File: src/rtl/pipeline_pkg.sv
`default_nettype none
// ============================================================================
// Package     : pipeline_pkg
// Description : Types and constants shared by the RV32I pipeline stages:
//               stage status encodings, the decoded instruction layout,
//               the bypass bus layout and the opcodes the MEM stage decodes.
// Revision    : 1.0 - initial release
// ============================================================================
package pipeline_pkg;

    // Forward status travelling with each instruction. Encodings outside
    // this set are treated as BUBBLE by consumers.
    typedef enum logic [3:0] {
        SF_BUBBLE    = 4'd0,
        SF_VALID     = 4'd1,
        SF_EXCEPTION = 4'd2
    } status_forwards_t;

    // Backward status from a later stage. Encoding 3 is treated as READY.
    typedef enum logic [1:0] {
        SB_READY = 2'd0,
        SB_STALL = 2'd1,
        SB_JUMP  = 2'd2
    } status_backwards_t;

    // Decoded instruction, 65 bits; first member is the MSB.
    typedef struct packed {
        logic        illegal;   // [64]
        logic [6:0]  funct7;    // [63:57]
        logic [2:0]  funct3;    // [56:54]
        logic [6:0]  opcode;    // [53:47]
        logic [4:0]  rd;        // [46:42]
        logic [4:0]  rs2;       // [41:37]
        logic [4:0]  rs1;       // [36:32]
        logic [31:0] imm;       // [31:0]
    } instruction_t;

    // Bypass bus, 38 bits.
    typedef struct packed {
        logic        valid;     // [37]
        logic [4:0]  rd;        // [36:32]
        logic [31:0] data;      // [31:0]
    } forwarding_t;

    localparam logic [6:0] c_opcode_load   = 7'b0000011;
    localparam logic [6:0] c_opcode_store  = 7'b0100011;
    localparam logic [6:0] c_opcode_branch = 7'b1100011;

endpackage
`default_nettype wire

File: src/rtl/memory_stage_inner_if.sv
`default_nettype none
// ============================================================================
// Interface   : memory_stage_inner_if
// Description : Wishbone B4 classic bus between the MEM stage (master) and
//               the data memory (slave).
//               master: drives cyc, stb, we, sel, adr, dat_mosi
//                       samples dat_miso, ack, err
//               slave : the mirror image
// Revision    : 1.0 - initial release
// ============================================================================
interface memory_stage_inner_if;

    logic        wb_cyc;
    logic        wb_stb;
    logic        wb_we;
    logic [3:0]  wb_sel;
    logic [31:0] wb_adr;
    logic [31:0] wb_dat_mosi;
    logic [31:0] wb_dat_miso;
    logic        wb_ack;
    logic        wb_err;

    modport master (
        output wb_cyc, wb_stb, wb_we, wb_sel, wb_adr, wb_dat_mosi,
        input  wb_dat_miso, wb_ack, wb_err
    );

    modport slave (
        input  wb_cyc, wb_stb, wb_we, wb_sel, wb_adr, wb_dat_mosi,
        output wb_dat_miso, wb_ack, wb_err
    );

endinterface
`default_nettype wire

File: src/rtl/load_store_align.sv
`default_nettype none
// ============================================================================
// Module      : load_store_align
// Description : Pure combinational lane steering for loads and stores.
//               i_funct3      access size / signedness (RV32I funct3)
//               i_addr_lo     effective address bits [1:0]
//               i_store_data  rs2 value
//               i_load_raw    word returned by the bus
//               o_sel         byte lane enables
//               o_store_data  store data moved onto its lanes
//               o_load_data   extracted and extended load result
//               o_misaligned  access crosses its natural alignment
// Revision    : 1.0 - initial release
// ============================================================================
module load_store_align (
    input  wire logic [2:0]  i_funct3,
    input  wire logic [1:0]  i_addr_lo,
    input  wire logic [31:0] i_store_data,
    input  wire logic [31:0] i_load_raw,
    output logic      [3:0]  o_sel,
    output logic      [31:0] o_store_data,
    output logic      [31:0] o_load_data,
    output logic             o_misaligned
);

    logic [4:0]  w_shamt;
    logic [31:0] w_load_shifted;

    assign w_shamt        = {i_addr_lo, 3'b000};
    assign o_store_data   = i_store_data << w_shamt;
    assign w_load_shifted = i_load_raw >> w_shamt;

    // funct3[1:0]: 00 byte, 01 half, anything else handled as a word.
    always_comb begin
        o_sel        = 4'b1111;
        o_misaligned = 1'b0;
        case (i_funct3[1:0])
            2'b00: o_sel = 4'b0001 << i_addr_lo;
            2'b01: begin
                o_sel        = 4'b0011 << i_addr_lo;
                o_misaligned = i_addr_lo[0];
            end
            default: o_misaligned = (i_addr_lo != 2'b00);
        endcase
    end

    always_comb begin
        o_load_data = w_load_shifted;
        case (i_funct3)
            3'b000:  o_load_data = {{24{w_load_shifted[7]}},  w_load_shifted[7:0]};
            3'b001:  o_load_data = {{16{w_load_shifted[15]}}, w_load_shifted[15:0]};
            3'b100:  o_load_data = {24'd0, w_load_shifted[7:0]};
            3'b101:  o_load_data = {16'd0, w_load_shifted[15:0]};
            default: o_load_data = w_load_shifted;
        endcase
    end

endmodule
`default_nettype wire

File: src/rtl/memory_stage_inner.sv
`default_nettype none
// ============================================================================
// Module      : memory_stage_inner
// Description : MEM stage of the 5-stage RV32I pipeline (EX -> MEM -> WB).
//               Loads/stores run as a Wishbone B4 classic master; every
//               other instruction passes through one register stage.
//               clk, rst                      clock / sync active-high reset
//               status_forwards_in/out        stage status towards WB
//               status_backwards_in/out       READY/STALL/JUMP towards EX
//               *_in / *_reg_out              captured instruction context;
//                                             rd_data_reg_out carries loads
//               jump_address_backwards_in/out jump target relayed to EX
//               forwarding_out                bypass bus {valid, rd, data}
//               wb                            Wishbone master port
// Revision    : 1.0 - initial release
// ============================================================================
module memory_stage_inner
    import pipeline_pkg::*;
(
    input  wire logic         clk,
    input  wire logic         rst,
    input  wire logic [3:0]   status_forwards_in,
    output logic      [3:0]   status_forwards_out,
    input  wire logic [1:0]   status_backwards_in,
    output logic      [1:0]   status_backwards_out,
    input  wire logic [31:0]  source_data_in,
    input  wire logic [31:0]  rd_data_in,
    input  wire instruction_t instruction_in,
    input  wire logic [31:0]  program_counter_in,
    input  wire logic [31:0]  next_program_counter_in,
    output logic      [31:0]  source_data_reg_out,
    output logic      [31:0]  rd_data_reg_out,
    output instruction_t      instruction_reg_out,
    output logic      [31:0]  program_counter_reg_out,
    output logic      [31:0]  next_program_counter_reg_out,
    input  wire logic [31:0]  jump_address_backwards_in,
    output logic      [31:0]  jump_address_backwards_out,
    output forwarding_t       forwarding_out,
    memory_stage_inner_if.master wb
);

    localparam logic [0:0] S_IDLE = 1'b0;
    localparam logic [0:0] S_BUS  = 1'b1;

    logic [0:0]   r_state, w_state_next;
    logic [3:0]   r_status;
    logic [31:0]  r_src, r_rd_data, r_pc, r_npc;
    instruction_t r_instr;
    logic         r_we;
    logic [3:0]   r_sel;
    logic [31:0]  r_adr, r_dat_mosi;

    logic         w_jump, w_stall_in, w_accept, w_launch, w_bus_done;
    logic         w_is_mem, w_mem_valid, w_mem_fault;
    logic [3:0]   w_status_capture;
    logic [1:0]   w_align_addr;
    logic [2:0]   w_align_funct3;
    logic [3:0]   w_sel;
    logic [31:0]  w_store_data, w_load_data;
    logic         w_misaligned;

    assign w_jump     = (status_backwards_in == SB_JUMP);
    assign w_stall_in = (status_backwards_in == SB_STALL);
    assign w_accept   = (r_state == S_IDLE) && !w_stall_in && !w_jump;
    assign w_bus_done = wb.wb_ack | wb.wb_err;

    assign w_is_mem    = (instruction_in.opcode == c_opcode_load) ||
                         (instruction_in.opcode == c_opcode_store);
    assign w_mem_valid = w_is_mem && (status_forwards_in == SF_VALID);
    assign w_mem_fault = w_misaligned || instruction_in.illegal;
    assign w_launch    = w_accept && w_mem_valid && !w_mem_fault;

    // One aligner serves both phases: in IDLE it steers the incoming access,
    // in BUS it extracts the load from the captured address and funct3.
    assign w_align_addr   = (r_state == S_BUS) ? r_rd_data[1:0] : rd_data_in[1:0];
    assign w_align_funct3 = (r_state == S_BUS) ? r_instr.funct3 : instruction_in.funct3;

    load_store_align u_align (
        .i_funct3     (w_align_funct3),
        .i_addr_lo    (w_align_addr),
        .i_store_data (source_data_in),
        .i_load_raw   (wb.wb_dat_miso),
        .o_sel        (w_sel),
        .o_store_data (w_store_data),
        .o_load_data  (w_load_data),
        .o_misaligned (w_misaligned)
    );

    // Status captured on acceptance; unknown encodings collapse to BUBBLE
    // and an in-flight memory access reports BUBBLE until it terminates.
    always_comb begin
        w_status_capture = SF_BUBBLE;
        if (w_mem_valid)
            w_status_capture = w_mem_fault ? SF_EXCEPTION : SF_BUBBLE;
        else if (status_forwards_in == SF_VALID || status_forwards_in == SF_EXCEPTION)
            w_status_capture = status_forwards_in;
    end

    always_ff @(posedge clk) begin
        if (rst) r_state <= S_IDLE;
        else     r_state <= w_state_next;
    end

    always_comb begin
        w_state_next = r_state;
        if (r_state == S_IDLE) begin
            if (w_launch) w_state_next = S_BUS;
        end else begin
            if (w_jump || w_bus_done) w_state_next = S_IDLE;
        end
    end

    always_ff @(posedge clk) begin
        if (rst) begin
            r_status   <= '0;
            r_src      <= '0;
            r_rd_data  <= '0;
            r_instr    <= '0;
            r_pc       <= '0;
            r_npc      <= '0;
            r_we       <= 1'b0;
            r_sel      <= '0;
            r_adr      <= '0;
            r_dat_mosi <= '0;
        end else if (w_jump) begin
            r_status <= SF_BUBBLE;
        end else if (r_state == S_BUS) begin
            if (w_bus_done) begin
                r_status <= wb.wb_err ? SF_EXCEPTION : SF_VALID;
                if (!wb.wb_err && !r_we) r_rd_data <= w_load_data;
            end
        end else if (!w_stall_in) begin
            r_status   <= w_status_capture;
            r_src      <= source_data_in;
            r_rd_data  <= rd_data_in;
            r_instr    <= instruction_in;
            r_pc       <= program_counter_in;
            r_npc      <= next_program_counter_in;
            r_we       <= (instruction_in.opcode == c_opcode_store);
            r_sel      <= w_sel;
            r_adr      <= {rd_data_in[31:2], 2'b00};
            r_dat_mosi <= w_store_data;
        end
    end

    always_comb begin
        status_backwards_out = SB_READY;
        if (rst)
            status_backwards_out = SB_READY;
        else if (w_jump)
            status_backwards_out = SB_JUMP;
        else if (r_state == S_BUS || w_stall_in)
            status_backwards_out = SB_STALL;
    end

    assign jump_address_backwards_out = jump_address_backwards_in;

    // In BUS the status register holds BUBBLE, so a pending load never forwards.
    assign forwarding_out.valid = (r_status == SF_VALID) && (r_instr.rd != 5'd0) &&
                                  (r_instr.opcode != c_opcode_store) &&
                                  (r_instr.opcode != c_opcode_branch);
    assign forwarding_out.rd    = r_instr.rd;
    assign forwarding_out.data  = r_rd_data;

    assign status_forwards_out          = r_status;
    assign source_data_reg_out          = r_src;
    assign rd_data_reg_out              = r_rd_data;
    assign instruction_reg_out          = r_instr;
    assign program_counter_reg_out      = r_pc;
    assign next_program_counter_reg_out = r_npc;

    assign wb.wb_cyc      = (r_state == S_BUS);
    assign wb.wb_stb      = (r_state == S_BUS);
    assign wb.wb_we       = (r_state == S_BUS) && r_we;
    assign wb.wb_sel      = r_sel;
    assign wb.wb_adr      = r_adr;
    assign wb.wb_dat_mosi = r_dat_mosi;

endmodule
`default_nettype wire

File: src/flat_wrapper.sv
// flat-port wrapper written by rule: the top's interface ports become plain ports
module memory_stage_inner_flat import pipeline_pkg::*;
  (clk, rst, status_forwards_in, status_forwards_out, status_backwards_in, status_backwards_out, source_data_in, rd_data_in, instruction_in, program_counter_in, next_program_counter_in, source_data_reg_out, rd_data_reg_out, instruction_reg_out, program_counter_reg_out, next_program_counter_reg_out, jump_address_backwards_in, jump_address_backwards_out, forwarding_out, wb_wb_cyc, wb_wb_stb, wb_wb_we, wb_wb_sel, wb_wb_adr, wb_wb_dat_mosi, wb_wb_dat_miso, wb_wb_ack, wb_wb_err);
  memory_stage_inner_if wb_i ();
  input  wire logic clk;
  input  wire logic rst;
  input  wire logic [3:0] status_forwards_in;
  output logic      [3:0] status_forwards_out;
  input  wire logic [1:0] status_backwards_in;
  output logic      [1:0] status_backwards_out;
  input  wire logic [31:0] source_data_in;
  input  wire logic [31:0] rd_data_in;
  input  wire instruction_t instruction_in;
  input  wire logic [31:0] program_counter_in;
  input  wire logic [31:0] next_program_counter_in;
  output logic      [31:0] source_data_reg_out;
  output logic      [31:0] rd_data_reg_out;
  output instruction_t instruction_reg_out;
  output logic      [31:0] program_counter_reg_out;
  output logic      [31:0] next_program_counter_reg_out;
  input  wire logic [31:0] jump_address_backwards_in;
  output logic      [31:0] jump_address_backwards_out;
  output forwarding_t forwarding_out;
  output wire logic [$bits(wb_i.wb_cyc)-1:0] wb_wb_cyc;
  output wire logic [$bits(wb_i.wb_stb)-1:0] wb_wb_stb;
  output wire logic [$bits(wb_i.wb_we)-1:0] wb_wb_we;
  output wire logic [$bits(wb_i.wb_sel)-1:0] wb_wb_sel;
  output wire logic [$bits(wb_i.wb_adr)-1:0] wb_wb_adr;
  output wire logic [$bits(wb_i.wb_dat_mosi)-1:0] wb_wb_dat_mosi;
  input wire logic [$bits(wb_i.wb_dat_miso)-1:0] wb_wb_dat_miso;
  input wire logic [$bits(wb_i.wb_ack)-1:0] wb_wb_ack;
  input wire logic [$bits(wb_i.wb_err)-1:0] wb_wb_err;
  assign wb_wb_cyc = wb_i.wb_cyc;
  assign wb_wb_stb = wb_i.wb_stb;
  assign wb_wb_we = wb_i.wb_we;
  assign wb_wb_sel = wb_i.wb_sel;
  assign wb_wb_adr = wb_i.wb_adr;
  assign wb_wb_dat_mosi = wb_i.wb_dat_mosi;
  assign wb_i.wb_dat_miso = wb_wb_dat_miso;
  assign wb_i.wb_ack = wb_wb_ack;
  assign wb_i.wb_err = wb_wb_err;
  memory_stage_inner u_core (.clk(clk), .rst(rst), .status_forwards_in(status_forwards_in), .status_forwards_out(status_forwards_out), .status_backwards_in(status_backwards_in), .status_backwards_out(status_backwards_out), .source_data_in(source_data_in), .rd_data_in(rd_data_in), .instruction_in(instruction_in), .program_counter_in(program_counter_in), .next_program_counter_in(next_program_counter_in), .source_data_reg_out(source_data_reg_out), .rd_data_reg_out(rd_data_reg_out), .instruction_reg_out(instruction_reg_out), .program_counter_reg_out(program_counter_reg_out), .next_program_counter_reg_out(next_program_counter_reg_out), .jump_address_backwards_in(jump_address_backwards_in), .jump_address_backwards_out(jump_address_backwards_out), .forwarding_out(forwarding_out), .wb(wb_i));
endmodule
File: config.mk
export PLATFORM = ihp-sg13g2
export DESIGN_NAME = memory_stage_inner_flat
export DESIGN_NICKNAME = d
export VERILOG_FILES = /design/src/rtl/pipeline_pkg.sv /design/src/rtl/memory_stage_inner_if.sv /design/src/rtl/load_store_align.sv /design/src/rtl/memory_stage_inner.sv /design/src/flat_wrapper.sv
export SDC_FILE = /design/constraint.sdc
export NUM_CORES = 1
export LEC_CHECK = 0
export ABC_AREA = 1
export BUFFER_PORTS_ARGS = -buffer_cell sg13g2_buf_2
export CAP_MARGIN = 20
export CORE_MARGIN = 24
export CORE_UTILIZATION = 50
export CTS_CLUSTER_DIAMETER = 40
export DETAILED_ROUTE_END_ITERATION = 10
export MAX_ROUTING_LAYER = Metal4
export PLACE_DENSITY = 0.91
export SLEW_MARGIN = 15
export SYNTH_ARGS = -nofsm -noshare
export SYNTH_HDL_FRONTEND = slang
export SYNTH_HIERARCHICAL = 1
export SYNTH_SLANG_ARGS = --single-unit
File: constraint.sdc
create_clock -name clk -period 1.6 [get_ports clk]
set_input_delay 0.32 -clock clk [delete_from_list [all_inputs] [get_ports clk]]
set_output_delay 0.32 -clock clk [all_outputs]
set_load 0.01 [all_outputs]
# [Word level (Yosys, flattened, before mapping)]
# Cells that the tools add are included.
[word_totals] output_inout_bits=340 wordCells=92 in_bits=267 register_bits=265
[classes] n_bitwise=4 eq_ne=16 n_reduce_logical=28 muxes=22 shift=4
[ops] cell="$mux 32" n=4
[ops] cell="$pmux 32 s4" n=1
[ops] cell="$shl 32x5->32" n=1
[ops] cell="$shr 32x5->32" n=1
[ops] cell="$mux 4" n=5
[ops] cell="$logic_and 1x1->1" n=10
[ops] cell="$mux 2" n=5
[ops] cell="$eq 4x1->1 const B" n=2
[ops] cell="$pmux 4 s2" n=1
[ops] cell="$eq 7x2->1 const B" n=1
[ops] cell="$eq 7x6->1 const B" n=1
[ops] cell="$ne 7x6->1 const B" n=1
[ops] cell="$ne 7x7->1 const B" n=1
[ops] cell="$eq 3x3->1 const B" n=2
[ops] cell="$logic_not 1->1" n=5
[ops] cell="$logic_or 1x1->1" n=5
[ops] cell="$reduce_bool 5->1" n=1
[ops] cell="$eq 2x1->1 const B" n=2
[ops] cell="$eq 4x2->1 const B" n=1
[ops] cell="$mux 1" n=4
[ops] cell="$ne 2x2->1 const B" n=2
[ops] cell="$reduce_and 4->1" n=1
[ops] cell="$shl 1x2->4 const A" n=1
[ops] cell="$shl 2x2->4 const A" n=1
[ops] cell="other kinds (13)" n=15

# [Depth between registers and ports, before layout]
# Gate-level depths: netlist of run 1.
[depth] word_depth=8 depth_mapped=15 ltp_nobuf=12

# [Hierarchy]
# The synthesis of run 1 kept the hierarchy.
[by_module_without_submodules] module="memory_stage_inner" area_each_um2=21858.1 cells_each=1311 instances=1 seq_area_each_um2=12884.1
[by_module_without_submodules] module="load_store_align" area_each_um2=2203.8 cells_each=245 instances=1 seq_area_each_um2=0.0

# [Worst setup path after synthesis of run 1]
# No wires, ideal clock.
[synth_path] path_kind="register -> register" startpoint="register u_core.r_state, in the netlist u_core/wb.wb_cyc" endpoint="register u_core.r_rd_data[26], in the netlist u_core/rd_data_reg_out[26]" path_stages_with_launch=13 period_less_slack_ns=1.551 setup_slack_ns=0.049 t_arrival_ns=1.427 required_time_ns=1.476 setup_time_ns=0.124 n_path_buf=4 cell_sequence="dfrbpq_1 > buf_16 > buf_2 > buf_1 > nor2_1 > a21oi_1 > inv_2 > nor2_2 > buf_1 > nand3_1 > nand3_1 > a21oi_1 > a21oi_1"
[synth_via] elab_chain_len=6 elab_cells_between_ends=15 classes_between="eq/ne (6); shift (1); mux (6); reduce/logical (2)"
[synth_lines] element="start: declaration" line_no="memory_stage_inner.sv:45" rtl="logic [0:0] r_state, w_state_next;"
[synth_lines] element="start signal: assignment" line_no="memory_stage_inner.sv:101" rtl="else r_state <= w_state_next;"
[synth_lines] element="$mux 3 *" line_no="memory_stage_inner.sv:76" rtl="assign w_align_funct3 = (r_state == S_BUS) ? r_instr.funct3 : instruction_in.funct3;"
[synth_lines] element="via u_core.w_align_funct3[1]" line_no="memory_stage_inner.sv:57" rtl="logic [2:0] w_align_funct3;"
[synth_lines] element="$eq 3x3->1 (tied with other cells)" line_no="load_store_align.sv:49" rtl="case (i_funct3)"
[synth_lines] element="$pmux 32 s4 *" line_no="load_store_align.sv:49"
[synth_lines] element="via u_core.w_load_data[26]" line_no="memory_stage_inner.sv:59" rtl="logic [31:0] w_store_data, w_load_data;"
[synth_lines] element="$mux 32 *" line_no="memory_stage_inner.sv:130" rtl="if (!wb.wb_err && !r_we) r_rd_data <= w_load_data;"
[synth_lines] element="$mux 32 *" line_no="memory_stage_inner.sv:128" rtl="if (w_bus_done) begin"
[synth_lines] element="$mux 32 *" line_no="memory_stage_inner.sv:127" rtl="end else if (r_state == S_BUS) begin"
[synth_lines] element="end signal: assignment" line_no="memory_stage_inner.sv:130"
[synth_lines] element="end signal: assignment" line_no="memory_stage_inner.sv:135" rtl="r_rd_data <= rd_data_in;"
[synth_lines] element="end: declaration" line_no="memory_stage_inner.sv:47" rtl="logic [31:0] r_src, r_rd_data, r_pc, r_npc;"
# Mark *: on every way through the listed nets, which the timed path passes. The rest lies on a longest branch. The select of a mux whose other input is x is not followed.
# A chain may end at the register's enable or synchronous reset.

# [Final worst setup path of run 1]
[layout_path] startpoint="register u_core.r_state, in the netlist u_core/wb.wb_cyc" endpoint="register u_core.r_rd_data[17], in the netlist u_core/rd_data_reg_out[17]"
[layout_via] elab_chain_len=6 elab_cells_between_ends=15 classes_between="eq/ne (6); shift (1); mux (6); reduce/logical (2)"
[layout_lines] element="$mux 2" line_no="memory_stage_inner.sv:75" rtl="assign w_align_addr = (r_state == S_BUS) ? r_rd_data[1:0] : rd_data_in[1:0];"
[layout_lines] element="via u_core.w_align_addr[0]" line_no="memory_stage_inner.sv:56" rtl="logic [1:0] w_align_addr;"
[layout_lines] element="$shr 32x5->32" line_no="load_store_align.sv:31" rtl="assign w_load_shifted = i_load_raw >> w_shamt;"
[layout_lines] element="$pmux 32 s4" line_no="load_store_align.sv:49"
[layout_lines] element="via u_core.w_load_data[17]" line_no="memory_stage_inner.sv:59"
[layout_lines] element="$mux 32" line_no="memory_stage_inner.sv:130"
[layout_lines] element="$mux 32" line_no="memory_stage_inner.sv:128"
[layout_lines] element="$mux 32" line_no="memory_stage_inner.sv:127"
# The timed path passes the listed nets, and every way through them passes these cells. The select of a mux whose other input is x is not followed.

==> results of run 1 <==
-- cell usage after synthesis (2+ instances only) --
| cell type | number |
|---|---|
| a21oi_1 | 308 |
| nand2_1 | 82 |
| a221oi_1 | 4 |
| nand2_2 | 6 |
| nor3_1 | 4 |
| nor2b_1 | 6 |
| nand2b_1 | 3 |
| mux2_1 | 7 |
| buf_2 | 39 |
| inv_4 | 2 |
| dfrbpq_1 | 263 |
| nor2_2 | 5 |
| buf_4 | 7 |
| inv_1 | 258 |
| buf_16 | 6 |
| inv_2 | 5 |
| buf_8 | 26 |
| a22oi_1 | 19 |
| nor3_2 | 3 |
| o21ai_1 | 281 |
| nand3_1 | 46 |
| nor2_1 | 55 |
| inv_8 | 3 |
| buf_1 | 109 |
| nand4_1 | 2 |
-- flip-flops by register name, summed over array words and instances, names as in the netlist --
name,count
u_core/instruction_reg_out,60
u_core/next_program_counter_reg_out,32
u_core/program_counter_reg_out,32
u_core/rd_data_reg_out,32
u_core/source_data_reg_out,32
u_core/wb.wb_dat_mosi,32
u_core/wb.wb_adr,30
u_core/forwarding_out,5
u_core/wb.wb_sel,4
u_core/status_forwards_out,2
u_core/r_we,1
u_core/wb.wb_cyc,1
-- cells by family after synthesis --
kind of cell / count (synthesis) / share of synthesized area
AND/OR/NAND/NOR: 215 / 0.0728
flip-flops: 263 / 0.535
AO/OA/AOI/OAI: 614 / 0.234
other: 2 / 0.000603
multiplexers: 7 / 0.00528
buffers and inverters: 455 / 0.152
-- worst min-delay path by stage --
stage	cells after the start	slack, ns	start	endpoint
final	2	0.17	rst	u_core/instruction_reg_out[52]
after global routing	3	0.16	rd_data_in[6]	u_core/wb.wb_adr[6]
after CTS	3	0.15	rd_data_in[11]	u_core/wb.wb_adr[11]
after detailed placement	2	0.28	u_core/instruction_reg_out[36]	u_core/instruction_reg_out[36]
after global placement	2	0.27	u_core/source_data_reg_out[12]	u_core/source_data_reg_out[12]
after floorplan	2	0.29	u_core/r_we	u_core/r_we
-- metal layers --
metal	up-vias	routed length [µm]
Metal1	6827	-
Metal2	7131	39200
Metal3	1056	36400
Metal4	0	6800
Metal5	-	0
-- power groups by stage --
stage          clock (µW)  combinational, µW  sequential [µW]
6_report             8980               2170             9740
5_1_grt              9240               2330             9770
4_1_cts              8950               2110             9730
3_5_place_dp            0               2030             9780
3_3_place_gp            0               1960             9750
2_1_floorplan           0                971             9830
-- cell type report --
cell class	count	area, µm²
Fill cell	1890	13200
Sequential cell	263	12900
Multi-Input combinational cell	836	7530
Timing Repair Buffer	759	6870
Clock buffer	77	3140
Tie cell	267	1940
Inverter	268	1520
Clock inverter	28	218
-- timing repair --
item                                    CTS  global route
resized for setup                         4             5
setup buffers                             1             4
pin swaps                                 1             0
hold buffers                              0             0
endpoints found under the setup margin   20            39
endpoints found under the hold margin     0             0
-- stage by stage --
stage / hold slack [ns] / total power (µW) / utilization / TNS [ns]
global route: 0.158 / 21300 / 0.722 / -0.0224
CTS: 0.155 / 20800 / 0.721 / 0
floorplan: 0.287 / 10800 / - / 0
global placement: 0.273 / 11700 / 0.649 / 0
detailed placement: 0.277 / 11800 / 0.649 / -0.559
finish: 0.172 / 20900 / 0.722 / 0
-- cells in the final DEF (no fill, tap or decap), types with 5 or more instances in the layout --
cell type  Yosys  final
mux2_1         7      7
nor2_1        55     55
buf_4          7      6
a22oi_1       19     19
inv_1        258    268
o21ai_1      281    281
nor2b_1        6      6
nand2_2        6      6
inv_4          2     11
buf_1        109    171
tiehi          1    263
dfrbpq_1     263    261
nand3_1       46     46
inv_2          5     14
nor2_2         5      5
nand2_1       82     82
buf_8         26     34
buf_16         6     61
a21oi_1      308    308
buf_2         39    564
==> impl_results.md, run 1 <==
* Reg2reg end: u_core/rd_data_reg_out[17]
* Synth top area share at 0.535
* CTS sink count at 263
* CTS tree: done
* # rows at 57
* # Taps at 0
* GR peak layer: Metal2
* Ys flop type: dfrbpq_1
* Crit Path Class: reg -> reg
* Drt drc at 0
* Syn Area/Cell at 15.5 µm²
* Detailed-route wire length per cell at 33.0 µm
* Vias per cell at 6.01
* Antenna Violating Nets Remaining at 0
* Synth unique cells at 32
* Routing usage on Metal3 at 0.225
* CP Cell Sequence: inv_8 > nand2_1 > o21ai_1 > buf_2 > buf_1 > buf_1 > mux2_1 > nand2_1 > nand3_1 > a21oi_1 > a21oi_1
* Share of cells above drive strength 1 at 0.285
* R2R setup slack at 0.06 ns
* Gr usage total at 0.200
* Final Net Count at 2721
* Post-route insts no fill at 2498
* Vias in the first global route at 14268
* Grt total ovfl at 0
* Die X-Extent at 267 µm
* Crit path depth at 11
* PD cells at 612 nW/µm²
* Root Driver: buf_8
* I/O Pins at 607
* Chip Height at 267 µm
* Final Skew at 0.00610 ns
* Gate Count Post-Synth at 1556
* Max Freq at 650 MHz
* Flop pwr share at 0.466
* Sw Ratio at 0.202
* Largest net degree at the start of global routing at 9
* WP buf/inv at 4
* Slowest library cell on the worst path: dfrbpq_2
* Die area at 71500 µm²
* Largest area contributor in the netlist: dfrbpq_1
* Syn. warnings at 5
* Clk pwr share at 0.430
* Crit Reg-Reg Startpoint: u_core/wb.wb_cyc
* Port bufs at 538
* Final worst path period need at 1.54 ns
* Total CTS buffers at 59
* Crit path capture: u_core/rd_data_reg_out[17]
* Starting Density at 0.509
* Final WS setup at 0.0615 ns
* Metal4 Use GR at 0.00544
* Area after DPL at 30700 µm²
* Antenna violations before repair at 0
* WP data arrival at 1.73 ns
* Comb pwr share at 0.104
* Maximum vdd ir drop at 12.4 mV
* Synthesized flop and latch total at 263
* Cell area after synthesis at 24100 µm²
* Max incr delay on CP at 0.21 ns
* Drt first pass iters at 5
* Ant. Diodes at 0
* Post-synthesis sequential area ratio at 0.535
* Critical path required time at 1.79 ns
* Net Sw Power at 4220 µW
* Worst setup SP type: flip-flop
* Worst-path clk slew at 0.02 ns
* Max_cap viols at 0
* Slew Limit Headroom at 0.917
* Pre-CTS WS at -0.0681 ns
* Worst setup EP type: flip-flop
* First-pass GRT wire length at 118 mm
* Static leakage at 1.15 µW
* Starting DRT DRC Count at 1526
* Worst Reg-to-Reg Cells at 11
* Worst Max-Slew Pin Slew at 0.207 ns
* Crit path max fanout at 8
* Synth-to-Final Area Change at 41.7%
* Worst setup startpoint: u_core/wb.wb_cyc
* Routability Congestion at 0.835
* Routed WL at 82.3 mm
* Dpl hpwl at 63.0 mm
* Routed vias at 15014
* Core Region at 47300 µm²
* Htree depth at 3
* Top cells by area, synth: dfrbpq_1 (54%), a21oi_1 (12%), o21ai_1 (11%)
* CTS Buffer Depth at 3
* Final setup fails at 0
* Internal power at 16700 µW
* Finished layout cell area at 34100 µm²
* Global-route track usage on Metal2 at 0.363
* Final Cycle Share at 0.962
* Pins over their fanout limit at 0
* Status: complete, no violations
* Worst skew pair latency at 0.33 ns
* Hold Crit Class: in -> reg
* Cell count after placement at 2388
* Endpoints failing hold at 0
* Family with the most delay on the worst path: buffers and inverters
* Slew Viols, Final at 0
(Power assumes the default switching activity.)
==> run 2: changes to the inputs <==
Settings changed: CELL_PAD_IN_SITES_DETAIL_PLACEMENT from default to 0, CELL_PAD_IN_SITES_GLOBAL_PLACEMENT from default to 1, CORE_UTILIZATION 50 to 38, GPL_TIMING_DRIVEN from default to 0.
==> run 2 against run 1 <==
Effect of this change: the run now ends with max-fanout violations, negative setup slack unresolved; die area is 26% higher; critical path depth up 4; flip-flop and latch count unchanged; register-to-register slack got worse by 0.06 ns; wire length up 8.3%; sequential share of layout area shrank 3.1 points; combinational power grew 12%; critical path type unchanged; critical endpoint is now u_core/wb.wb_dat_mosi[28].
==> impl_results.md, run 2 (synthesized netlist as in run 1, its figures left out) <==
* Gr usage total at 0.173 (-0.0272)
* Grt total ovfl at 0 (unchanged)
* Slew Viols, Final at 0 (unchanged)
* Ant. Diodes at 0 (unchanged)
* Pins over their fanout limit at 1 (+1)
* CTS sink count at 263 (unchanged)
* Max_cap viols at 0 (unchanged)
* Commonest non-fill, non-tap cell in the layout: buf_2
* Status: finished with violations
* Violated checks: max-fanout violations, negative setup slack
* Max Freq at 625 MHz (-3.8%)
* Starting DRT DRC Count at 1159 (-24%)
* Routability Congestion at 0.824 (-1.3%)
* Antenna violations before repair at 0 (unchanged)
* Final Net Count at 2879 (+5.8%)
* Port bufs at 569 (+5.8%)
* Worst Max-Slew Pin Slew at 0.330 ns (+0.123 ns)
* Dpl hpwl at 74.9 mm (+19%)
* Critical path required time at 1.87 ns (+0.08 ns)
* # Taps at 0 (unchanged)
* Worst skew pair latency at 0.40 ns (+0.07 ns)
* Synth-to-Final Area Change at 54.4%
* Die X-Extent at 300 µm (+12%)
* Static leakage at 1.84 µW (+60%)
* Crit Reg-Reg Startpoint: u_core/wb.wb_cyc
* Worst setup EP type: flip-flop
* Chip Height at 300 µm (+12%)
* Crit path capture: u_core/wb.wb_dat_mosi[28]
* # rows at 65 (+14%)
* Largest register FFs at 60 (unchanged)
* Die area at 89800 µm² (+26%)
* Root Driver: buf_8
* Metal2 wire length at 44.2 mm (+13%)
* Cts hold-fix bufs at 0 (unchanged)
* Most frequent cells in the layout: buf_2 (618), a21oi_1 (297), o21ai_1 (281)
* Reg2reg end: u_core/wb.wb_dat_mosi[28]
* Starting Density at 0.389 (-0.120)
* Hold WS at 0.0800 ns (-0.0916 ns)
* Worst setup startpoint: u_core/wb.wb_cyc
* Worst-path clk slew at 0.02 ns (about the same)
* DR WL Metal3 at 40.5 mm (+11%)
* Share of cells above drive strength 1 at 0.321 (+0.0364)
* Crit path max fanout at 8 (unchanged)
* Metal4 wire len at 4.47 mm (-34%)
* Hold Crit Class: in -> reg
* WP data arrival at 1.87 ns (+0.14 ns)
* Drt drc at 0 (unchanged)
* CTS Buffer Depth at 3 (unchanged)
* Vias in the first global route at 14643 (+2.6%)
* I/O Pins at 607 (unchanged)
* Slew Limit Headroom at 0.868 (-0.0490)
* Crit Path Class: reg -> reg
* Antenna Violating Nets Remaining at 0 (unchanged)
* R2R setup slack at -0.00002 ns (-0.06 ns)
* Final worst path period need at 1.60 ns (+0.0615 ns)
* Final Cycle Share at 1.00 (+0.0384)
* CTS tree: done
* Core Region at 61800 µm² (+31%)
* Vias per cell at 5.43 (-9.6%)
* First-pass GRT wire length at 123 mm (+4.0%)
* Final WS setup at -0.0000198 ns (-0.0615 ns)
* Pre-CTS WS at -1.32 ns (-1.26 ns)
* Detailed-route wire length per cell at 33.6 µm (+2.1%)
* Fin util at 0.601 (-0.121)
* Worst setup SP type: flip-flop
* Maximum vdd ir drop at 17.5 mV (+41%)
* Htree depth at 4 (+1)
* PD cells at 621 nW/µm² (+1.4%)
* Worst Reg-to-Reg Cells at 15 (+4)
* Drt first pass iters at 5 (unchanged)
* RSZ-0062 raised after global routing: yes
* Routed WL at 89.2 mm (+8.3%)
* Endpoints failing hold at 0 (unchanged)
* Largest net degree at the start of global routing at 17 (+8)
* Final Skew at 0.00881 ns (+0.00272 ns)
* Routed vias at 14403 (-4.1%)
* Total CTS buffers at 79 (+34%)
* Final setup fails at 1 (+1)
run 2: cell types whose count changed in the layout (fill, tap and decap cells not counted), moves of 5 or more:
cell,before,now
a21oi_2,1,12
buf_1,171,212
buf_2,564,618
nand2_1,82,76
a21oi_1,308,297
inv_2,14,19
buf_8,34,49
buf_4,6,12
nand2_2,6,12
buf_16,61,98
run 2: worst min-delay path by stage:
| stage | endpoint | startpoint | depth (start not counted) |
|---|---|---|---|
| floorplan | u_core/r_we | u_core/r_we | 2 |
| global placement | u_core/program_counter_reg_out[11] | u_core/program_counter_reg_out[11] | 2 |
| detailed placement | u_core/program_counter_reg_out[15] | u_core/program_counter_reg_out[15] | 2 |
| CTS | u_core/instruction_reg_out[52] | rst | 2 |
| global route | u_core/instruction_reg_out[52] | rst | 2 |
| finish | u_core/r_we | rst | 2 |
run 2: what timing repair did:
action,in CTS,in global routing
gates cloned,0,0
hold endpoints to repair,0,0
pin swaps,24,39
setup buffers,20,10
endpoints found under the setup margin,219,60
resized for setup,94,40
run 2: worst max-delay path: stages, from the launching register on:
cell and delay [ns]:
dfrbpq_2 0.20, buf_16 0.09, inv_16 0.03, nand2_2 0.03
o21ai_1 0.05, buf_2 0.11, buf_8 0.09, inv_8 0.03
buf_2 0.12, buf_8 0.11, buf_2 0.09, buf_4 0.13
a22oi_1 0.12, a21oi_2 0.09, o21ai_1 0.10, a21oi_1 0.08
run 2: metal layers:
| metal | global-route usage | part of all wire |
|---|---|---|
| Metal2 | 0.298 | 0.50 |
| Metal3 | 0.205 | 0.45 |
| Metal4 | 0.00744 | 0.050 |
| Metal5 | - | 0 |
run 2: area by class of cell:
cell class / count / area, µm²
Inverter: 268 / 1560
Timing Repair Buffer: 711 / 6750
Sequential cell: 263 / 12900
Buffer: 186 / 2210
Clock buffer: 92 / 3960
Clock inverter: 28 / 198
Fill cell: 3314 / 24700
Multi-Input combinational cell: 836 / 7630
Tie cell: 267 / 1940
run 2: stage by stage:
step,instance area (µm²),power (µW),cells,setup TNS [ns]
after floorplan,26000,10800,1821,0
after global placement,31100,11900,2390,-15.91
after detailed placement,32000,12100,2502,-112.95
after CTS,36800,23100,2641,0
after global routing,37100,23700,2651,-0.410
final,37100,23100,2651,-0.0000198
run 2: report_power, final:
group	total (µW)	switching, µW	internal (µW)
logic	2430	1410	1020
clock network	10900	2960	7960
registers	9730	203	9520
total	23100	4560	18500
==> run 3: changes to the inputs <==
Settings changed: BUFFER_PORTS_ARGS -buffer_cell sg13g2_buf_2 to default, CORE_UTILIZATION 38 to 47, DONT_BUFFER_PORTS from default to 1, PLACE_DENSITY 0.91 to 0.9.
==> run 3 against run 2 <==
Effect of this change: critical path type unchanged; via count fell by 14%; flip-flop and latch count did not move; worst setup slack got worse by 0.059 ns; sequential power rose by 2.5%; core utilization rose by 3.6 points; largest power group is now registers; maximum frequency fell by 3.6%; combinational power fell by 34%; register-to-register slack got worse by 0.06 ns; the run ends with negative setup slack unresolved; wire length fell by 10%; global-route usage rose by 1.2 points.
==> impl_results.md, run 3 (synthesized netlist as in run 1, its figures left out) <==
* Gr usage total at 0.185 (+0.0123)
* Post-route insts no fill at 2087 (-21%)
* Starting DRT DRC Count at 886 (-24%)
* Crit Path Class: reg -> reg
* RSZ-0062 raised after global routing: yes
* Metal4 wire len at 3.88 mm (-13%)
* Detailed-route wire length per cell at 38.4 µm (+14%)
* Htree depth at 3 (-1)
* Max Freq at 603 MHz (-3.6%)
* PD cells at 653 nW/µm² (+5.2%)
* Endpoints failing hold at 0 (unchanged)
* CTS Buffer Depth at 3 (unchanged)
* Largest net degree at the start of global routing at 9 (-8)
* Largest register FFs at 60 (unchanged)
* Antenna violations before repair at 0 (unchanged)
* Routed vias at 12341 (-14%)
* Starting Density at 0.477 (+0.0879)
* Worst Max-Slew Pin Slew at 0.292 ns (-0.0381 ns)
* Metal2 wire length at 38.9 mm (-12%)
* Die area at 75200 µm² (-16%)
* Vias per cell at 5.91 (+8.8%)
* Cell count after placement at 1933 (-23%)
* Pre-CTS WS at -1.39 ns (-0.0648 ns)
* Static leakage at 1.40 µW (-24%)
* Hold WS at 0.103 ns (+0.0227 ns)
* Chip Height at 274 µm (-8.5%)
* Worst-path clk slew at 0.03 ns (about the same)
* Port bufs at 0 (-100%)
* Routed WL at 80.2 mm (-10%)
* Finished layout cell area at 32100 µm² (-13%)
* WP data arrival at 1.87 ns (about the same)
* # rows at 59 (-9.2%)
* Final WS setup at -0.0593 ns (-0.0593 ns)
* CTS sink count at 263 (unchanged)
* Share of cells above drive strength 1 at 0.158 (-0.163)
* Cts hold-fix bufs at 0 (unchanged)
* Worst setup EP type: flip-flop
* Total CTS buffers at 64 (-19%)
* Grt total ovfl at 0 (unchanged)
* Violated checks: negative setup slack
* Slew Limit Headroom at 0.884 (+0.0152)
* Storage element area at 12900 µm² (about the same)
* Antenna Violating Nets Remaining at 0 (unchanged)
* Total power at 21000 µW (-9.0%)
* Final worst path period need at 1.66 ns (+0.0593 ns)
* Status: finished with violations
* # Taps at 0 (unchanged)
* Maximum vdd ir drop at 9.97 mV (-43%)
* DR WL Metal3 at 37.4 mm (-7.7%)
* Crit path max fanout at 8 (unchanged)
* Slew Viols, Final at 0 (unchanged)
* Area after DPL at 26800 µm² (-16%)
* Drt drc at 0 (unchanged)
* Vias in the first global route at 12324 (-16%)
* Commonest non-fill, non-tap cell in the layout: a21oi_1
* Core Region at 50400 µm² (-18%)
* Drt first pass iters at 5 (unchanged)
* Die X-Extent at 274 µm (-8.5%)
* Area of the multi-input gates at 7770 µm² (+1.8%)
* Hold Crit Class: in -> reg
* Final Cycle Share at 1.04 (+0.0371)
* CTS tree: done
* Final setup fails at 11 (+10)
* Ant. Diodes at 0 (unchanged)
* Final Net Count at 2311 (-20%)
* Fillers at 2512 (-24%)
* Routability Congestion at 0.844 (+2.4%)
* Dpl hpwl at 66.8 mm (-11%)
* Critical path required time at 1.81 ns (-0.06 ns)
* Worst skew pair latency at 0.34 ns (-0.06 ns)
* Root Driver: buf_8
* I/O Pins at 607 (unchanged)
* Final Skew at 0.00953 ns (+0.000719 ns)
* Max_cap viols at 0 (unchanged)
* Most frequent cells in the layout: a21oi_1 (286), o21ai_1 (281), tiehi (263)
* Worst setup SP type: flip-flop
* Synth-to-Final Area Change at 33.5%
* Pins over their fanout limit at 0 (-1)
* First-pass GRT wire length at 111 mm (-9.6%)
## run 3: cell count changes in the layout (fill, tap and decap cells not counted), moves of 6 or more
cell and delta:
buf_1 -6, buf_2 -561, nand2_1 -21, buf_8 +12
buf_16 -7, nand2_2 +21, inv_4 +7, a21oi_2 +11
a21oi_1 -11, inv_1 -6
## run 3: layer usage
metal   track usage  part of all wire
Metal2        0.313              0.49
Metal3        0.224              0.47
Metal4      0.00847             0.048
Metal5            -                 0
## run 3: layout make-up
class                   count  area share
plain buffers             186      0.0741
clock buffers              82       0.104
clock inverters            27     0.00712
inverters                 268      0.0488
multi-input cells         836       0.242
flip-flops and latches    263       0.401
tie cells                 267      0.0603
repair buffers            158      0.0632
## run 3: metrics by stage
stage	TNS (ns)	utilization
CTS	-0.604	0.629
detailed placement	-127.93	0.532
floorplan	0	-
global placement	-18.76	0.515
finish	-0.240	0.637
global route	-1.91	0.637
## run 3: what timing repair did
item | in CTS | in global routing
setup endpoints to repair | 229 | 136
pin swaps | 47 | 59
resized for setup | 140 | 79
setup buffers | 37 | 15
## run 3: worst paths after layout
path                                             endpoint  slack (ns)                               startpoint  cells after the start
hold reg to reg   u_core/next_program_counter_reg_out[17]        0.32  u_core/next_program_counter_reg_out[17]                      2
setup reg to reg               u_core/rd_data_reg_out[20]       -0.06                         u_core/wb.wb_cyc                     15
setup / recovery               u_core/rd_data_reg_out[20]       -0.06                         u_core/wb.wb_cyc                     15
hold / removal                                u_core/r_we        0.10                       instruction_in[52]                      2
## run 3: where the power goes
part / internal, µW / switching [µW]
registers: 9520 / 451
logic: 637 / 969
clock network: 6690 / 2730
total: 16800 / 4150
## run 3: worst max-delay path, stage by stage (launching register included)
cell      delay, ns
dfrbpq_2       0.24
buf_16         0.11
inv_16         0.03
o21ai_1        0.08
buf_2          0.13
buf_8          0.10
buf_16         0.07
nor2_2         0.04
nand2_2        0.03
nand3_1        0.12
nand2_2        0.10
buf_8          0.10
buf_16         0.07
nand3_1        0.10
a21oi_2        0.13
a21oi_2        0.08
